`config.mk`:
```
export PLATFORM = ihp-sg13g2
export DESIGN_NAME = sub_pipe4
export DESIGN_NICKNAME = d
export VERILOG_FILES = /design/src/rtl/sub_pipe_pkg.sv /design/src/rtl/sub_stage.sv /design/src/rtl/sub_pipe4.sv
export SDC_FILE = /design/constraint.sdc
export NUM_CORES = 1
export LEC_CHECK = 0
export ABC_AREA = 1
export BUFFER_PORTS_ARGS = -buffer_cell sg13g2_buf_1
export CORE_ASPECT_RATIO = 1.75
export CORE_MARGIN = 20
export CORE_UTILIZATION = 35
export CTS_CLUSTER_DIAMETER = 200
export DETAILED_ROUTE_END_ITERATION = 12
export PLACE_DENSITY = 0.61
export SYNTH_ARGS = -nofsm -noshare
export SYNTH_HDL_FRONTEND = slang
export SYNTH_SLANG_ARGS = --single-unit
```
`constraint.sdc`:
```
create_clock -name clk -period 3.52 [get_ports clk]
set_input_delay 0.176 -clock clk [delete_from_list [all_inputs] [get_ports clk]]
set_output_delay 0.176 -clock clk [all_outputs]
set_load 0.01 [all_outputs]
```
`src/rtl/sub_pipe_pkg.sv`:
```
// Shared widths and the zero-extension helper for the pipelined subtractor.
package sub_pipe_pkg;

  localparam int unsigned IN_W_DEF  = 14;
  localparam int unsigned OUT_W_DEF = 17;

  // Widest value the helper handles; callers size-cast the result to their OUT_W.
  localparam int unsigned ZEXT_W = 64;

  // Keep only the low src_w bits so any upper garbage can never leak into the sign.
  function automatic logic [ZEXT_W-1:0] zext_to_out(input logic [ZEXT_W-1:0] v,
                                                   input int unsigned      src_w);
    logic [ZEXT_W-1:0] mask;
    if (src_w >= ZEXT_W) begin
      mask = '1;
    end else begin
      mask = (ZEXT_W'(1) << src_w) - ZEXT_W'(1);
    end
    return v & mask;
  endfunction

endpackage

```
`src/rtl/sub_stage.sv`:
```
// One registered subtract stage: diff <= minuend - zext(subtrahend), with a
// passthrough sideband, a valid bit and a hold enable.
module sub_stage
  import sub_pipe_pkg::*;
#(
  parameter int unsigned OUT_W = OUT_W_DEF,
  parameter int unsigned SUB_W = IN_W_DEF,
  parameter int unsigned SB_W  = 0,
  localparam int unsigned SbPortW = (SB_W > 0) ? SB_W : 1
) (
  input  logic               clk,
  input  logic               rst_n,
  input  logic               en,
  input  logic               in_valid,
  input  logic [OUT_W-1:0]   minuend,
  input  logic [SUB_W-1:0]   subtrahend,
  input  logic [SbPortW-1:0] sb_in,
  output logic               out_valid,
  output logic [OUT_W-1:0]   diff,
  output logic [SbPortW-1:0] sb_out
);

  logic [OUT_W-1:0] sub_ext;
  logic [OUT_W-1:0] diff_d;
  logic [OUT_W-1:0] diff_q;
  logic             valid_q;

  assign sub_ext = OUT_W'(zext_to_out(ZEXT_W'(subtrahend), SUB_W));
  assign diff_d  = minuend - sub_ext;

  // Data also moves on bubbles; only the valid bit distinguishes them.
  always_ff @(posedge clk or negedge rst_n) begin
    if (!rst_n) begin
      valid_q <= 1'b0;
      diff_q  <= '0;
    end else if (en) begin
      valid_q <= in_valid;
      diff_q  <= diff_d;
    end
  end

  assign out_valid = valid_q;
  assign diff      = diff_q;

  generate
    if (SB_W > 0) begin : g_sb
      logic [SbPortW-1:0] sb_q;

      always_ff @(posedge clk or negedge rst_n) begin
        if (!rst_n) begin
          sb_q <= '0;
        end else if (en) begin
          sb_q <= sb_in;
        end
      end

      assign sb_out = sb_q;
    end else begin : g_no_sb
      logic unused_sb;

      assign unused_sb = ^sb_in;
      assign sb_out    = '0;
    end
  endgenerate

endmodule

```
`src/rtl/sub_pipe4.sv`:
```
// Pipelined 4-operand subtractor (in1 - in2 - in3 - in4) with valid/ready and a
// global stall. Define SUB_PIPE4_SAT_EN to clamp negative results to 0 and add sat_hit.
module sub_pipe4
  import sub_pipe_pkg::*;
#(
  parameter int unsigned IN_W  = IN_W_DEF,
  parameter int unsigned OUT_W = IN_W + 3
) (
  input  logic             clk,
  input  logic             rst_n,
  input  logic             in_valid,
  output logic             in_ready,
  input  logic [IN_W-1:0]  in1,
  input  logic [IN_W-1:0]  in2,
  input  logic [IN_W-1:0]  in3,
  input  logic [IN_W-1:0]  in4,
  output logic             out_valid,
  input  logic             out_ready,
  output logic [OUT_W-1:0] out,
  output logic             neg
`ifdef SUB_PIPE4_SAT_EN
  ,
  output logic             sat_hit
`endif
);

  logic                stall;
  logic                adv;
  logic [OUT_W-1:0]    in1_ext;

  logic                v1;
  logic [OUT_W-1:0]    d1;
  logic [2*IN_W-1:0]   sb1;

  logic                v2;
  logic [OUT_W-1:0]    d2;
  logic [IN_W-1:0]     sb2;

  logic                v3;
  logic [OUT_W-1:0]    d3;
  logic                s3_sb_unused;

  // A bubble in S3 never stalls, so the whole pipe only freezes on a refused result.
  assign stall    = v3 && !out_ready;
  assign adv      = !stall;
  assign in_ready = adv;

  assign in1_ext = OUT_W'(zext_to_out(ZEXT_W'(in1), IN_W));

  // S1 carries {in3, in4} so each later subtrahend belongs to the same set.
  sub_stage #(
    .OUT_W (OUT_W),
    .SUB_W (IN_W),
    .SB_W  (2 * IN_W)
  ) u_s1 (
    .clk        (clk),
    .rst_n      (rst_n),
    .en         (adv),
    .in_valid   (in_valid),
    .minuend    (in1_ext),
    .subtrahend (in2),
    .sb_in      ({in3, in4}),
    .out_valid  (v1),
    .diff       (d1),
    .sb_out     (sb1)
  );

  sub_stage #(
    .OUT_W (OUT_W),
    .SUB_W (IN_W),
    .SB_W  (IN_W)
  ) u_s2 (
    .clk        (clk),
    .rst_n      (rst_n),
    .en         (adv),
    .in_valid   (v1),
    .minuend    (d1),
    .subtrahend (sb1[2*IN_W-1:IN_W]),
    .sb_in      (sb1[IN_W-1:0]),
    .out_valid  (v2),
    .diff       (d2),
    .sb_out     (sb2)
  );

  sub_stage #(
    .OUT_W (OUT_W),
    .SUB_W (IN_W),
    .SB_W  (0)
  ) u_s3 (
    .clk        (clk),
    .rst_n      (rst_n),
    .en         (adv),
    .in_valid   (v2),
    .minuend    (d2),
    .subtrahend (sb2),
    .sb_in      (1'b0),
    .out_valid  (v3),
    .diff       (d3),
    .sb_out     (s3_sb_unused)
  );

  assign out_valid = v3;
  assign neg       = d3[OUT_W-1];

`ifdef SUB_PIPE4_SAT_EN
  // Clamp is applied to the held S3 register, so out stays stable during a stall.
  always_comb begin
    out = d3;
    if (d3[OUT_W-1]) begin
      out = '0;
    end
  end

  assign sat_hit = v3 && out_ready && d3[OUT_W-1];
`else
  assign out = d3;
`endif

endmodule
```
==> impl_metrics.yaml, run 1 <==
die:
  initial_core_util: 0.356
  well_tap_count: 0
  die_w_um: 163
  core_area_um2: 25900
  die_h_um: 255
  dieArea_um2: 41400
  pin_count: 80
  floorplan.rows: 56
place:
  io_buffer_count: 79
  place_hpwl_mm: 12.1
  place.gp.congestion: 0.520
cells_and_area:
  final_common_cell: "buf_1"
  antennaDiodeCount: 0
  layout_common_cells: "buf_1, dfrbpq_1, nand2_1, nor2_1, inv_1"
  drive_gt1_frac: 0.0684
  nNetsFinal: 790
  syn2layout_area_growth_pct: 15.8
detailed_routing:
  wl_per_cell_um: 20.1
  drcViolationCount: 0
  ant_nets: 0
  vias: 4024
  via_per_inst: 5.50
  drt-total-wl_mm: 14.7
  drt-initial-drc-count: 129
  dr.pass1.iters: 4
yosys:
  synth_compound_area_frac: 0.0994
  synth-xor-area-share: 0.0598
  syn-num-nets: 673
  yosysWarnings: 1
  ys_seq_area_frac: 0.494
  yosys.area_share.simple: 0.237
  synthesis.instances: 613
  synthMuxAreaShare: 0.0492
  synth_seq_cells: 93
  yosysUniqueCellTypes: 24
  synth_comb_area_leader: "simple AND/OR/NAND/NOR gates"
  syn-cell-area_um2: 9220
  syn_avg_cell_area_um2: 15.0
timing:
  rsz0062_at_grt: "no"
  finClkSkew_ns: 0.00815
  holdWs_ns: 0.0536
  slew_violations: 0
  drv_fanout: 1
  post-route-min-period_ns: 1.73
  finalHoldViolCount: 0
  setup_violations: 0
  worst_pin_slew_ns: 0.297
  period_share: 0.491
  fmax_ghz: 0.578
  slew_headroom: 0.882
  tns_ns: 0
power_and_ir_drop:
  p_int_mw: 3.07
  total_leakage_power_nw: 1010
  p_sw_frac: 0.257
  comb_power_share: 0.270
  p_switching_mw: 1.06
  power.share.sequential: 0.490
  ir_drop_v: 0.00376
  total_power_mw: 4.14
  clockPowerShare: 0.240
  power_density_nw_per_um2: 388
setup_path:
  slowest_delay_ns: 0.20
  arrival_ns: 1.91
  critPathMaxFanout: 3
  cp_data_required_time_ns: 3.71
  worstPathCellList: "xnor2_1 > a21oi_2 > o21ai_1 > inv_2 > o21ai_1 > nand3_1 > nand2_2 > nand3_1 > nand2_2 > nand2_2 > nand2_2 > nand2_2 > nand2_2 > nand2_2 > nand3_1 > nand2_2 > nand2_2 > nand2_2"
  end_kind: "flip-flop"
  slowest_stage: "dfrbpq_1"
  path_class: "reg -> reg"
  cp_common_cell: "nand2_2"
  cp-start-kind: "flip-flop"
clocking:
  post-cts-setup-buffer-count: 0
  cts_tree: "done"
  clkSinkCount: 93
  post_cts_resized: 0
  htree_levels: 4
  cts_hold_buffers: 0
  cts_buffer_depth: 2
  cts.clk_slew.worst_paths_ns: 0.03
  cts_made_buffers: 17
  worstSkewPairLatency_ns: 0.30
  cts_root_buffer: "buf_8"
global_routing:
  grt_antenna_before_repair: 0
  grt_pass1_wl_mm: 24.2
  grt_usage: 0.0508
  grt_max_degree: 17
  grt_pass1_vias: 4214
  grt-ovfl-total: 0
status:
  status: "complete, but fails checks"
  violations: "fanout limit"
run:
  max_cap_viol_count: 0
worst_hold_path:
  min-delay-path-class: "in -> reg"
## power groups by stage
stage | combinational, mW | clock, mW | sequential (mW)
global route | 1.27 | 1.05 | 2.06
finish | 1.12 | 0.993 | 2.03
global placement | 1.10 | 0 | 2.04
floorplan | 0.857 | 0 | 2.03
CTS | 1.14 | 1.02 | 2.03
detailed placement | 1.13 | 0 | 2.05
## cells in the mapped netlist, drive strengths merged
cell	instances	area, µm²
xor2	10	145
nand3b	4	50.8
nand2	114	929
nand3	24	218
a22oi	6	65.1
xnor2	28	406
a21o	3	38.1
buf	19	156
o21ai	29	263
nor2b	13	118
a21oi	60	550
nand2b	22	200
nor2	85	621
inv	73	403
mux2	25	454
dfrbpq	93	4560
nand4	1	10.9
and2	4	36.3
## sequential cells by signal, summed over array words and instances, names as in the netlist
name and cells:
u_s3.out_valid 1, u_s2.out_valid 1, u_s2.sb_out 14, u_s1.diff 15, u_s1.sb_out 28, u_s2.diff 16
u_s1.out_valid 1, u_s3.diff 17
## metal layers
metal   vias up  wire, µm  GRT usage
Metal3       38      6650     0.0808
Metal4        0       163          0
Metal5        -         0          0
Metal1     2258         -          -
Metal2     1728      7900      0.127
## area by class of cell
cell class	count	area [µm²]
fill	1634	15200
sequential	93	4560
clock buffer	17	749
timing repair buffer	117	849
inverter	73	403
multi-input combinational	428	4100
clock inverter	3	16.3
## per-stage QoR
step                      setup WS, ns  cells  area (µm²)   util
final                             1.79    731       10700  0.412
after detailed placement          1.80    711        9910  0.383
after global placement            1.83    711        9910  0.383
after global routing              1.56    731       10700  0.412
after CTS                         1.74    731       10700  0.412
after floorplan                   2.00    613        9220      -
## final timing paths
kind | from | end | slack [ns] | depth (start not counted)
min in group asynchronous | rst_n | u_s3.out_valid$_DFFE_PN0N_ | 0.20 | 1
min | in4[2] | u_s1.sb_out[2]$_DFFE_PN0N_ | 0.05 | 3
max | u_s2.diff[1]$_DFFE_PN0N_ | u_s3.diff[14]$_DFFE_PN0N_ | 1.79 | 18
min reg2reg | u_s2.out_valid$_DFFE_PN0N_ | u_s3.out_valid$_DFFE_PN0N_ | 0.28 | 1
max in group asynchronous | rst_n | u_s2.diff[1]$_DFFE_PN0N_ | 2.32 | 5
max reg2reg | u_s2.diff[1]$_DFFE_PN0N_ | u_s3.diff[14]$_DFFE_PN0N_ | 1.79 | 18
## worst max-delay path: cells and delay by family (launching register included)
family          cells  cell delay, ns
compound gates      3            0.40
xor+xnor            1            0.14
flops               1            0.20
simple gates       13            0.81
buf+inv             1            0.06
## cells by family after synthesis
family / after synthesis
xor gates and xnor gates: 38
muxes: 25
and+or+nand+nor: 267
buffers and inverters: 92
AOI/OAI and AO/OA: 98
DFF: 93
(Power assumes the default switching activity.)
==> inputs of run 2 (changes only) <==
clock period = 1.8 ns   (was 3.52 ns; I/O delays follow)
==> impl_metrics.yaml, run 2 (synthesis results as in run 1) <==
status:
  status: "complete, but fails checks"
  violations: "fanout limit"
cells_and_area:
  drive_gt1_frac: 0.0794
  nNetsFinal: 840
  largest_reg_flops: 28
  layout_common_cells: "buf_1, dfrbpq_1, nor2_1, nand2_1, inv_1"
  final_common_cell: "buf_1"
  antennaDiodeCount: 0
  syn2layout_area_growth_pct: 22.9
  fin_area_um2: 11300
timing:
  worst_pin_slew_ns: 0.222
  tns_ns: 0
  post-route-min-period_ns: 1.76
  slew_headroom: 0.912
  drv_fanout: 1
  period_share: 0.977
  setup_violations: 0
  finClkSkew_ns: 0.00544
  rsz0062_at_grt: "yes"
  setup_ws_ns: 0.0410
  slew_violations: 0
  fmax_ghz: 0.568
  finalHoldViolCount: 0
detailed_routing:
  ant_nets: 0
  via_per_inst: 5.36
  drcViolationCount: 0
  drt-initial-drc-count: 159
  drt-total-wl_mm: 15.4
  vias: 4185
  dr.pass1.iters: 4
  wl_metal3_mm: 6.84
  top_layer: "Metal4"
  wl_metal2_mm: 8.38
  wl_metal4_um: 197
  wl_per_cell_um: 19.7
setup_path:
  arrival_ns: 1.94
  worstPathCellList: "xnor2_1 > a21oi_2 > o21ai_1 > inv_2 > o21ai_1 > nand3_1 > nand2_2 > nand3_1 > nand2_2 > buf_2 > a21oi_2 > nand2b_1 > nand2_2 > nand2_2 > nand2_2 > nand3_1 > nand2_1"
  slowest_delay_ns: 0.19
  cp-start-kind: "flip-flop"
  path_class: "reg -> reg"
  crit_family: "simple AND/OR/NAND/NOR gates"
  critPathMaxFanout: 3
  cp_num_buf_inv: 2
  cp_common_cell: "nand2_2"
  end_kind: "flip-flop"
  cp_data_required_time_ns: 1.98
  slowest_stage: "dfrbpq_2"
  r2r_slack_ns: 0.04
clocking:
  clkSinkCount: 93
  htree_levels: 4
  cts_made_buffers: 17
  cts_buffer_depth: 2
  worstSkewPairLatency_ns: 0.30
  cts_tree: "done"
  cts.clk_slew.worst_paths_ns: 0.03
  cts_root_buffer: "buf_8"
place:
  place_area_um2: 9950
  place_ws_ns: 0.0550
  place_hpwl_mm: 12.3
  io_buffer_count: 79
  place.gp.congestion: 0.524
global_routing:
  grt-ovfl-total: 0
  grt_antenna_before_repair: 0
  grt_max_degree: 17
  grt_usage: 0.0523
  grt_pass1_vias: 4433
  grt_pass1_wl_mm: 25.2
power_and_ir_drop:
  ir_drop_v: 0.0221
  clockPowerShare: 0.233
  total_leakage_power_nw: 975
  p_switching_mw: 2.18
  p_sw_frac: 0.262
  power_density_nw_per_um2: 735
  p_int_mw: 6.14
  total_power_mw: 8.32
  power.share.sequential: 0.478
  comb_power_share: 0.289
die:
  pin_count: 80
  die_w_um: 163
  floorplan.rows: 56
  dieArea_um2: 41400
  die_h_um: 255
  initial_core_util: 0.356
  well_tap_count: 0
  core_area_um2: 25900
worst_hold_path:
  min-delay-path-class: "in -> reg"
run:
  max_cap_viol_count: 0
run 2: worst paths after layout:
kind | from | depth (start not counted) | endpoint
worst max-delay path | u_s2.sb_out[1]$_DFFE_PN0N_ | 17 | u_s3.diff[11]$_DFFE_PN0N_
worst min-delay path | in3[4] | 3 | u_s1.sb_out[18]$_DFFE_PN0N_
worst max register to register | u_s2.sb_out[1]$_DFFE_PN0N_ | 17 | u_s3.diff[11]$_DFFE_PN0N_
worst min register to register | u_s2.out_valid$_DFFE_PN0N_ | 1 | u_s3.out_valid$_DFFE_PN0N_
max in group asynchronous | rst_n | 3 | u_s2.diff[14]$_DFFE_PN0N_
min in group asynchronous | rst_n | 2 | u_s3.diff[11]$_DFFE_PN0N_
run 2: cell type report:
type                    instances  area, µm²
clock buffers                  17        749
clock inverters                 3       16.3
fillers                      1613      14600
inverters                      73        403
multi-input cells             428       4130
flip-flops and latches         93       4560
repair buffers                167       1470
run 2: routing by layer:
metal | track usage | vias to the layer above
Metal1 | - | 2357
Metal2 | 0.131 | 1783
Metal3 | 0.0828 | 45
Metal4 | 0.000326 | 0
Metal5 | 0 | -
run 2: timing repair:
action,4_1_cts,5_1_grt
setup buffers,0,17
setup endpoints to repair,0,9
hold buffers,28,0
gates resized for setup,0,9
hold endpoints to repair,28,0
run 2: worst min-delay path: stages:
cell and delay [ns]:
buf_1 0.06, nor2_1 0.05, a21oi_1 0.05
run 2: per-stage QoR:
step,util,cells,hold WS (ns)
floorplan,-,613,0.187
global placement,0.384,716,0.265
detailed placement,0.384,716,0.270
CTS,0.431,764,0.0163
global route,0.437,781,0.0143
finish,0.437,781,0.0329
run 2: power by group through the flow:
| stage | sequential, mW | combinational, mW | clock (mW) |
|---|---|---|---|
| 2_1_floorplan | 3.97 | 1.68 | 0 |
| 3_3_place_gp | 3.99 | 2.17 | 0 |
| 3_5_place_dp | 4.00 | 2.23 | 0 |
| 4_1_cts | 3.98 | 2.28 | 1.98 |
| 5_1_grt | 4.04 | 2.73 | 2.06 |
| 6_report | 3.98 | 2.40 | 1.94 |
==> inputs of run 3 (changes only) <==
PLACE_DENSITY = 0.6   (was 0.61)
SYNTH_HIERARCHICAL = 1   (was not set)
==> impl_metrics.yaml, run 3 <==
status:
  status: "complete, but fails checks"
  violations: "fanout limit"
timing:
  post-route-min-period_ns: 1.66
  slew_violations: 0
  setup_violations: 0
  finalHoldViolCount: 0
  worst_pin_slew_ns: 0.232
  drv_fanout: 1
  finClkSkew_ns: 0.00779
  period_share: 0.924
  fmax_ghz: 0.601
  rsz0062_at_grt: "yes"
  slew_headroom: 0.907
die:
  die_w_um: 166
  initial_core_util: 0.359
  die_h_um: 260
  dieArea_um2: 43100
  core_area_um2: 27000
  floorplan.rows: 57
  well_tap_count: 0
  pin_count: 80
clocking:
  clkSinkCount: 96
  htree_levels: 4
  cts_made_buffers: 17
  cts.clk_slew.worst_paths_ns: 0.03
  worstSkewPairLatency_ns: 0.30
  cts_tree: "done"
  cts_buffer_depth: 2
  cts_root_buffer: "buf_8"
yosys:
  yosysWarnings: 6
  synthesis.instances: 603
  syn-cell-area_um2: 9680
  syn_avg_cell_area_um2: 16.1
cells_and_area:
  final_core_util: 0.435
  drive_gt1_frac: 0.107
  nNetsFinal: 831
  syn2layout_area_growth_pct: 21.4
  largest_reg_flops: 28
  final_common_cell: "buf_1"
  antennaDiodeCount: 0
  layout_common_cells: "buf_1, dfrbpq_1, nand2_1, nor2_1, a21oi_1"
detailed_routing:
  top_layer: "Metal5"
  wl_metal4_um: 260
  vias: 4223
  wl_per_cell_um: 21.0
  via_per_inst: 5.49
  wl_metal2_mm: 8.95
  drt-total-wl_mm: 16.1
  drcViolationCount: 0
  dr.pass1.iters: 4
  wl_metal3_mm: 6.90
  ant_nets: 0
  drt-initial-drc-count: 150
run:
  max_cap_viol_count: 0
worst_hold_path:
  holdPathStages: 2
  min-delay-path-class: "in -> reg"
  hold_end: "u_s1/sb_out[9]$_DFFE_PN0P_"
  worstHoldStart: "in4[9]"
setup_path:
  crit-reg2reg-launch: "u_s1/sb_out[15]$_DFFE_PN0P_"
  arrival_ns: 1.84
  end_kind: "flip-flop"
  regToRegEndpoint: "u_s2/diff[11]$_DFFE_PN0P_"
  r2r_slack_ns: 0.14
  path_class: "reg -> reg"
  cp-start-kind: "flip-flop"
  critPathMaxFanout: 3
  cp_data_required_time_ns: 1.97
  rr_worst_depth: 19
power_and_ir_drop:
  power_density_nw_per_um2: 786
  ir_drop_v: 0.0220
  total_leakage_power_nw: 1020
  total_power_mw: 9.23
global_routing:
  grt_usage: 0.0509
  grt-ovfl-total: 0
  grt_pass1_vias: 4241
  grt_antenna_before_repair: 0
  grt_max_degree: 17
  grt_pass1_wl_mm: 25.7
place:
  place.gp.congestion: 0.550
  place_hpwl_mm: 13.0
  io_buffer_count: 79
## run 3: area by class of cell
cell class                 instances  area (µm²)
clock buffer                      17         749
timing repair buffer             158        1420
multi-input combinational        435        4490
inverter                          56         334
tie                                7        50.8
fill                            1657       15200
sequential                        96        4710
## run 3: repair_timing
action	in CTS	in global routing
gates resized for setup	0	3
setup buffers	0	13
setup endpoints to repair	0	3
hold buffers	28	0
hold endpoints to repair	28	0
## run 3: routing by layer
layer / vias to the layer above / track usage
Metal3: 51 / 0.0781
Metal4: 6 / 0
Metal2: 1819 / 0.132
Metal5: - / 0
Metal1: 2347 / -
## run 3: worst max-delay path by stage
stage	from	endpoint	slack, ns	cells past startpoint
detailed placement	u_s1/diff[0]$_DFFE_PN0P_	u_s2/diff[11]$_DFFE_PN0P_	0.15	18
global route	u_s1/sb_out[15]$_DFFE_PN0P_	u_s2/diff[11]$_DFFE_PN0P_	-0.02	19
CTS	u_s1/diff[0]$_DFFE_PN0P_	u_s2/diff[11]$_DFFE_PN0P_	0.14	18
floorplan	u_s1/sb_out[14]$_DFFE_PN0P_	u_s2/diff[14]$_DFFE_PN0P_	0.38	19
global placement	u_s1/diff[0]$_DFFE_PN0P_	u_s2/diff[11]$_DFFE_PN0P_	0.21	18
finish	u_s1/sb_out[15]$_DFFE_PN0P_	u_s2/diff[11]$_DFFE_PN0P_	0.14	19
## run 3: critical path, stage by stage (launching register included)
cell and delay, ns:
dfrbpq_2 0.19, inv_4 0.03, nor2_2 0.03, o21ai_1 0.15, nand2_1 0.10, nand2_2 0.05
nand2_2 0.06, nand2_2 0.04, nand3_1 0.10, nand2_2 0.08, nand2_2 0.07, nand2_2 0.04
nand2b_2 0.05, a22oi_1 0.10, inv_1 0.05, o21ai_1 0.15, nand2_1 0.09, nand2_1 0.04
nand3_1 0.07, nand2_1 0.04
## run 3: report_power, final
part	internal [mW]	switching, mW
Combinational	1.40	1.49
Sequential	4.04	0.358
Clock	1.33	0.612
## run 3: stage by stage
step	worst slack [ns]	hold slack [ns]	area, µm²	std cells	setup TNS, ns
after floorplan	0.378	0.187	9730	609	0
after global placement	0.214	0.283	10400	711	0
after detailed placement	0.146	0.281	10400	711	0
after CTS	0.135	0.00497	11600	756	0
after global routing	-0.0199	0.0140	11800	769	-0.0199
final	0.137	0.0198	11800	769	0
